**src/rtl/barrel_shifter_pipe_if.sv**
```systemverilog
// Valid/ready stream bundle for the pipelined barrel shifter.
// The master side drives operands and consumes results.
interface barrel_shifter_pipe_if #(
    parameter int WIDTH = 8
);
    localparam int SW = $clog2(WIDTH);

    logic             in_valid;
    logic             in_ready;
    logic [WIDTH-1:0] data_in;
    logic [SW-1:0]    smt;
    logic [2:0]       mode;
    logic             out_valid;
    logic             out_ready;
    logic [WIDTH-1:0] data_out;
    logic             carry_out;
    logic             mode_err;

    modport slave (
        input  in_valid, data_in, smt, mode, out_ready,
        output in_ready, out_valid, data_out, carry_out, mode_err
    );

    modport master (
        output in_valid, data_in, smt, mode, out_ready,
        input  in_ready, out_valid, data_out, carry_out, mode_err
    );
endinterface

```
**src/rtl/barrel_shifter_pipe.sv**
```systemverilog
// Log-depth pipelined barrel shifter: stage k shifts by 2^k.
// Whole pipe advances in lockstep; a stalled output freezes every stage.
module barrel_shifter_pipe #(
    parameter int WIDTH = 8
) (
    input logic clk,
    input logic rst,
    barrel_shifter_pipe_if.slave bus
);
    localparam int SW = $clog2(WIDTH);

    typedef struct packed {
        logic             valid;
        logic [WIDTH-1:0] data;
        logic [SW-1:0]    smt;
        logic [2:0]       mode;
        logic             carry;
    } stage_t;

    stage_t [SW-1:0] st_q;
    stage_t [SW-1:0] st_d;
    stage_t          in_beat;
    stage_t          prev;
    logic            advance;

    // Carry tracks the last bit to leave; for rotates it is the bit
    // that wrapped, which later non-shifting stages leave in place.
    function automatic stage_t shift_stage(input stage_t s, input int k);
        stage_t r;
        int     sh;
        r  = s;
        sh = 1 << k;
        if (((s.smt >> k) & SW'(1)) != '0) begin
            case (s.mode)
                3'b000, 3'b010: begin
                    r.data  = s.data << sh;
                    r.carry = |(s.data & (WIDTH'(1) << (WIDTH - sh)));
                end
                3'b001: begin
                    r.data  = s.data >> sh;
                    r.carry = |(s.data & (WIDTH'(1) << (sh - 1)));
                end
                3'b011: begin
                    r.data  = $signed(s.data) >>> sh;
                    r.carry = |(s.data & (WIDTH'(1) << (sh - 1)));
                end
                3'b100: begin
                    r.data  = (s.data << sh) | (s.data >> (WIDTH - sh));
                    r.carry = r.data[0];
                end
                3'b101: begin
                    r.data  = (s.data >> sh) | (s.data << (WIDTH - sh));
                    r.carry = r.data[WIDTH-1];
                end
                default: r = s;
            endcase
        end
        return r;
    endfunction

    always_comb begin
        advance       = !st_q[SW-1].valid || bus.out_ready;
        in_beat       = '0;
        in_beat.valid = bus.in_valid;
        in_beat.data  = bus.data_in;
        in_beat.smt   = bus.smt;
        in_beat.mode  = bus.mode;
        prev          = in_beat;
        st_d          = st_q;
        for (int k = 0; k < SW; k++) begin
            if (advance) begin
                st_d[k] = shift_stage(prev, k);
            end
            prev = st_q[k];
        end
    end

    always_ff @(posedge clk) begin
        if (rst) begin
            st_q <= '0;
        end else begin
            st_q <= st_d;
        end
    end

    assign bus.in_ready  = advance;
    assign bus.out_valid = st_q[SW-1].valid;
    assign bus.data_out  = st_q[SW-1].data;
    assign bus.carry_out = st_q[SW-1].carry;
    assign bus.mode_err  = &st_q[SW-1].mode[2:1];
endmodule

```
**src/flat_wrapper.sv**
```systemverilog
// flat-port wrapper written by rule: the top's interface ports become plain ports
module barrel_shifter_pipe_flat 
#(
    parameter int WIDTH = 8
)
  (clk, rst, bus_in_valid, bus_data_in, bus_smt, bus_mode, bus_out_ready, bus_in_ready, bus_out_valid, bus_data_out, bus_carry_out, bus_mode_err);
  barrel_shifter_pipe_if #(.WIDTH(WIDTH)) bus_i ();
  input logic clk;
  input logic rst;
  input wire logic [$bits(bus_i.in_valid)-1:0] bus_in_valid;
  input wire logic [$bits(bus_i.data_in)-1:0] bus_data_in;
  input wire logic [$bits(bus_i.smt)-1:0] bus_smt;
  input wire logic [$bits(bus_i.mode)-1:0] bus_mode;
  input wire logic [$bits(bus_i.out_ready)-1:0] bus_out_ready;
  output wire logic [$bits(bus_i.in_ready)-1:0] bus_in_ready;
  output wire logic [$bits(bus_i.out_valid)-1:0] bus_out_valid;
  output wire logic [$bits(bus_i.data_out)-1:0] bus_data_out;
  output wire logic [$bits(bus_i.carry_out)-1:0] bus_carry_out;
  output wire logic [$bits(bus_i.mode_err)-1:0] bus_mode_err;
  assign bus_i.in_valid = bus_in_valid;
  assign bus_i.data_in = bus_data_in;
  assign bus_i.smt = bus_smt;
  assign bus_i.mode = bus_mode;
  assign bus_i.out_ready = bus_out_ready;
  assign bus_in_ready = bus_i.in_ready;
  assign bus_out_valid = bus_i.out_valid;
  assign bus_data_out = bus_i.data_out;
  assign bus_carry_out = bus_i.carry_out;
  assign bus_mode_err = bus_i.mode_err;
  barrel_shifter_pipe #(.WIDTH(WIDTH)) u_core (.clk(clk), .rst(rst), .bus(bus_i));
endmodule
```
**config.mk**
```make
export PLATFORM = asap7
export DESIGN_NAME = barrel_shifter_pipe_flat
export DESIGN_NICKNAME = d
export VERILOG_FILES = /design/src/rtl/barrel_shifter_pipe_if.sv /design/src/rtl/barrel_shifter_pipe.sv /design/src/flat_wrapper.sv
export SDC_FILE = /design/constraint.sdc
export NUM_CORES = 1
export LEC_CHECK = 0
export ABC_CLOCK_PERIOD_IN_PS = 600
export BUFFER_PORTS_ARGS = -buffer_cell BUFx2_ASAP7_75t_R
export CORE_UTILIZATION = 55
export CORNER = WC
export DETAILED_ROUTE_END_ITERATION = 8
export PLACE_DENSITY_LB_ADDON = 0.2
export SETUP_SLACK_MARGIN = 5.0
export SLEW_MARGIN = 10
export SYNTH_ARGS = -nofsm -noshare
export SYNTH_HDL_FRONTEND = slang
export SYNTH_SLANG_ARGS = --single-unit
export TNS_END_PERCENT = 10
```
**constraint.sdc**
```tcl
# times in ps, capacitances in fF
create_clock -name clk -period 600 [get_ports clk]
set_input_delay 120 -clock clk [delete_from_list [all_inputs] [get_ports clk]]
set_output_delay 120 -clock clk [all_outputs]
set_load 1 [all_outputs]
```
After elaboration in Yosys (flattened, before gate mapping)
Index checks and enable logic that the tools add are counted.
{"block": "op_classes", "addsub": 0, "mul": 0, "div_mod_pow": 0, "n_lt_le_gt_ge": 0, "n_eq_ne": 15, "shifts": 0, "muxes": 9, "n_bitwise": 5, "n_reduce_logical": 13}
{"cell": "$pmux 8 s5", "count": 2}
{"cell": "$mux 15", "count": 3}
{"cell": "$pmux 8 s4", "count": 1}
{"cell": "$eq 3x2->1 const B", "count": 6}
{"cell": "$eq 3x3->1 const B", "count": 6}
{"cell": "$reduce_or 2->1", "count": 7}
{"cell": "$pmux 1 s4", "count": 3}
{"cell": "$eq 3x1->1 const B", "count": 3}
{"cell": "$logic_not 3->1", "count": 3}
{"cell": "$or 6x8->8", "count": 1}
{"cell": "$or 7x8->8", "count": 1}
{"cell": "$or 8x1->8", "count": 1}
{"cell": "$or 8x2->8", "count": 1}
{"cell": "$or 8x4->8", "count": 1}
{"cell": "$reduce_and 2->1", "count": 1}
{"cell": "$logic_not 1->1", "count": 1}
{"cell": "$logic_or 1x1->1", "count": 1}
{"block": "word_totals", "ff_bits": 45, "latch_bits": 0, "mem_bits_rw": 0, "romBits": 0, "in_bits": 18, "output_inout_bits": 12, "wordCells": 56, "memories": 0}

Longest topological paths before layout
{"block": "logic_depth", "word_depth": 4, "depth_mapped": 6, "depth_no_buf": 5}

Worst setup path before layout
OpenSTA, ideal clock, no wires.
{"block": "synth_path", "kind": "input to output", "start": "input bus_out_ready", "end": "output bus_in_ready", "t_arrival_ps": 241.2, "required_ps": 480.0, "path_slack_ps": 238.8, "cell_stages": 4, "path_buffers": 2, "path_cell_list": "NOR2x2 -> INVx3 -> BUFx12f -> BUFx4f"}
{"block": "synth_via", "elab_chain_len": 1}
{"item": "start, declared", "line_no": "flat_wrapper.sv:14", "rtl": "input wire logic [$bits(bus_i.out_ready)-1:0] bus_out_ready;"}
{"item": "$logic_or 1x1->1", "line_no": "barrel_shifter_pipe.sv:62", "rtl": "advance = !st_q[SW-1].valid || bus.out_ready;"}
{"item": "end, declared", "line_no": "flat_wrapper.sv:15", "rtl": "output wire logic [$bits(bus_i.in_ready)-1:0] bus_in_ready;"}
Every way passes these cells.

Final worst setup path
{"block": "layout_path", "start": "register u_core.st_q (netlist bit u_core.bus.out_valid)", "end": "output bus_in_ready"}
{"block": "layout_via", "elab_chain_len": 2}
{"item": "start, declared", "line_no": "barrel_shifter_pipe.sv:20", "rtl": "stage_t [SW-1:0] st_q;"}
{"item": "start signal, assigned", "line_no": "barrel_shifter_pipe.sv:82", "rtl": "st_q <= st_d;"}
{"item": "$logic_not 1->1", "line_no": "barrel_shifter_pipe.sv:62"}
{"item": "$logic_or 1x1->1", "line_no": "barrel_shifter_pipe.sv:62"}
Every way passes these cells.

==> run_results.csv <==
group,metric,value,unit
timing,setup_viol,0,
clocking,cts_tree,"done",
die,die-area,101.1,um2
logic_synthesis,yosysWarnings,1,
global_routing,grt_usage,0.07521,
logic_synthesis,yosys.area.top_type,"DFFHQNx1",
critical_path,critPathTopFamily,"buffers and inverters",
finish,antenna_cells_inserted,0,
global_routing,grt_max_degree,39,
place,place_inst,344,
finish,area_growth,3.023,%
clocking,clock_path_buffers,2,
detailed_routing,drc_errors,0,
pwr,p_per_area,3670,mW/mm2
pwr,leakagePower,412.9,nW
logic_synthesis,synth_top_area_frac,0.3348,
clocking,ctsHoldBuffers,0,
critical_path,rr_worst_depth,5,
logic_synthesis,syn_avg_cell_area,0.1210,um2
critical_path,end_kind,"primary output",
clocking,clk_latency,79,ps
finish,nFillCells,364,
hold_path,hold_class,"in -> reg",
logic_synthesis,netlist_instances,295,
global_routing,grt_first_pass_wirelength,986,um
die,initial_core_util,0.5706,
detailed_routing,m2_length,234,um
detailed_routing,wl_m3,289,um
critical_path,rrSetupSlack,212,ps
place,dp_hpwl,435,um
place,place.gp.congestion,0.5424,
pwr,ir_drop,1.025,mV
clocking,postCtsSetupBuffers,0,
finish,mostFrequentLayoutCell,"AO21x1",
finish,post-route-util,0.5878,
clocking,cts.sinks,41,
detailed_routing,wirelength,582,um
finish,stdcell_count,351,
die,rows,29,
logic_synthesis,postSynthNetCount,313,
timing,clock.fmax,2089,MHz
global_routing,grt_pass1_vias,2234,
detailed_routing,dr.pass1.iters,3,
global_routing,grt_overflow_total,0,
timing,finClkSkew,8.708,ps
critical_path,path_cells,"NOR2x2 -> INVx3 -> BUFx2",
critical_path,critical_path.max_stage_delay,107,ps
critical_path,cp.depth,3,
critical_path,path_max_fanout,38,
timing,slew-limit-headroom,0.3199,
detailed_routing,wl_per_cell,1.658,um
timing,hold_viol_final,0,
clocking,clockRootBuffer,"BUFx2",
detailed_routing,wl_m4,47,um
detailed_routing,drt_iter0_drc,83,
clocking,clk_pin_slew,55,ps
critical_path,crit_arrival,359,ps
place,port_buffers,29,
logic_synthesis,ys_top_cells_by_area,"DFFHQNx1 33%, AO21x1 11%, OA211x2 9.8%, BUFx2 6.9%, AND2x2 4.9%",
critical_path,path_class,"reg -> out",
job,maxCapViolations,0,
timing,min_period,478.8,ps
timing,rsz0062_at_grt,"false",
clocking,cts_htree_levels,2,
critical_path,cp-start-kind,"flop",
detailed_routing,top_layer,"M5",
timing,drv_slew,0,
status,outcome,"finished clean",
finish,drive_gt1_frac,0.3959,
critical_path,crit_slowest_cell,"DFFHQNx1",
detailed_routing,antenna_left,0,
timing,fin_crit_sh,0.7979,
timing,worst_hold_slack,69.72,ps
hold_path,worstHoldPathCells,2,
timing,finalSetupTns,0,ps
clocking,cts_resized,0,
critical_path,critPathBufInv,2,
detailed_routing,vias,2350,
logic_synthesis,ys_seq_area_frac,0.3348,
pwr,finalPower,0.1350,mW
die,coreArea,62.58,um2
detailed_routing,routed_via_density,6.695,
die,io_pins,30,
logic_synthesis,synth_cell_types,30,
critical_path,worstPathRequired,480,ps
die,die_h,10.06,um
logic_synthesis,syn_area,35.71,um2
timing,tightestPinTransition,217.6,ps
die,die_w,10.06,um
clocking,cts_buffers,5,
logic_synthesis,async_flop_share,0,
finish,layout.nets,311,
logic_synthesis,synth_seq_cells,41,
logic_synthesis,synth_ff_type,"DFFHQNx1",
finish,layout_common_cells,"43 x AO21x1, 41 x DFFHQNx1, 38 x BUFx2",
[cell families after synthesis]
| kind of cell | count (synthesis) | share of synthesized area |
|---|---|---|
| AO/OA/AOI/OAI | 118 | 0.3646 |
| buffers and inverters | 72 | 0.1380 |
| AND/OR/NAND/NOR | 64 | 0.1625 |
| flip-flops | 41 | 0.3348 |
[Yosys cell counts, types with 2 or more instances]
cell	n
OA211x2	30
AO22x1	3
BUFx12f	2
BUFx4f	2
BUFx3	3
NAND2x1	14
AND2x2	20
OR2x2	6
OAI21x1	6
AOI211x1	6
AO221x1	5
INVx3	2
NOR2x1	12
OR3x1	3
INVx1	28
DFFHQNx1	41
AO21x1	43
AND3x1	4
AO32x1	4
NAND2x2	2
AOI21x1	4
OA21x2	14
BUFx2	34
[through the flow]
| step | area (um2) | setup slack (ps) |
|---|---|---|
| 6_report | 36.79 | 121.2 |
| 5_1_grt | 36.79 | 101.3 |
| 4_1_cts | 36.79 | 120.1 |
| 3_5_place_dp | 36.23 | 173.7 |
| 3_3_place_gp | 36.23 | 175.5 |
| 2_1_floorplan | 35.71 | 238.8 |
[worst register-to-register path, delay by kind of cell (launching register included)]
kind	cells	stage delay, ps
and+or+nand+nor	3	146
DFF	1	107
buffers and inverters	1	76
AOI/OAI and AO/OA	1	38
[metal layers]
layer / vias to the layer above / global-route usage
M7: - / 0
M6: 0 / 0
M5: 0 / 0.02198
M4: 11 / 0.02636
M3: 83 / 0.1549
M2: 1257 / 0.1621
M1: 999 / -
[sequential cells by signal, indices dropped and copies added (netlist names)]
name,count
u_core.bus.out_valid,1
u_core.prev,2
u_core.bus.data_out,8
u_core.bus.carry_out,1
u_core.st_q,29
[cell type report]
cell class	instances	area [um2]	area share
clock buffers	7	0.5540	0.01506
inverters	31	1.429	0.03884
multi-input cells	182	18.82	0.5117
flip-flops and latches	41	11.96	0.3250
well taps	58	1.691	0.04598
repair buffers	32	2.333	0.06342
[power by group]
group | leakage, nW | switching, mW | total (mW) | internal (mW)
Clock | 7.54 | 0.0190 | 0.0293 | 0.0103
Combinational | 292 | 0.0135 | 0.0311 | 0.0172
Sequential | 113 | 0.00507 | 0.0747 | 0.0695
[final timing paths]
| check | startpoint | endpoint |
|---|---|---|
| worst max register to register | u_core.bus.out_valid | u_core.st_q[29] |
| worst min register to register | u_core.st_q[31] | u_core.bus.out_valid |
| worst max-delay path | u_core.bus.out_valid | bus_in_ready |
| worst min-delay path | rst | u_core.st_q[16] |
Power figures use the tool's default switching activity.
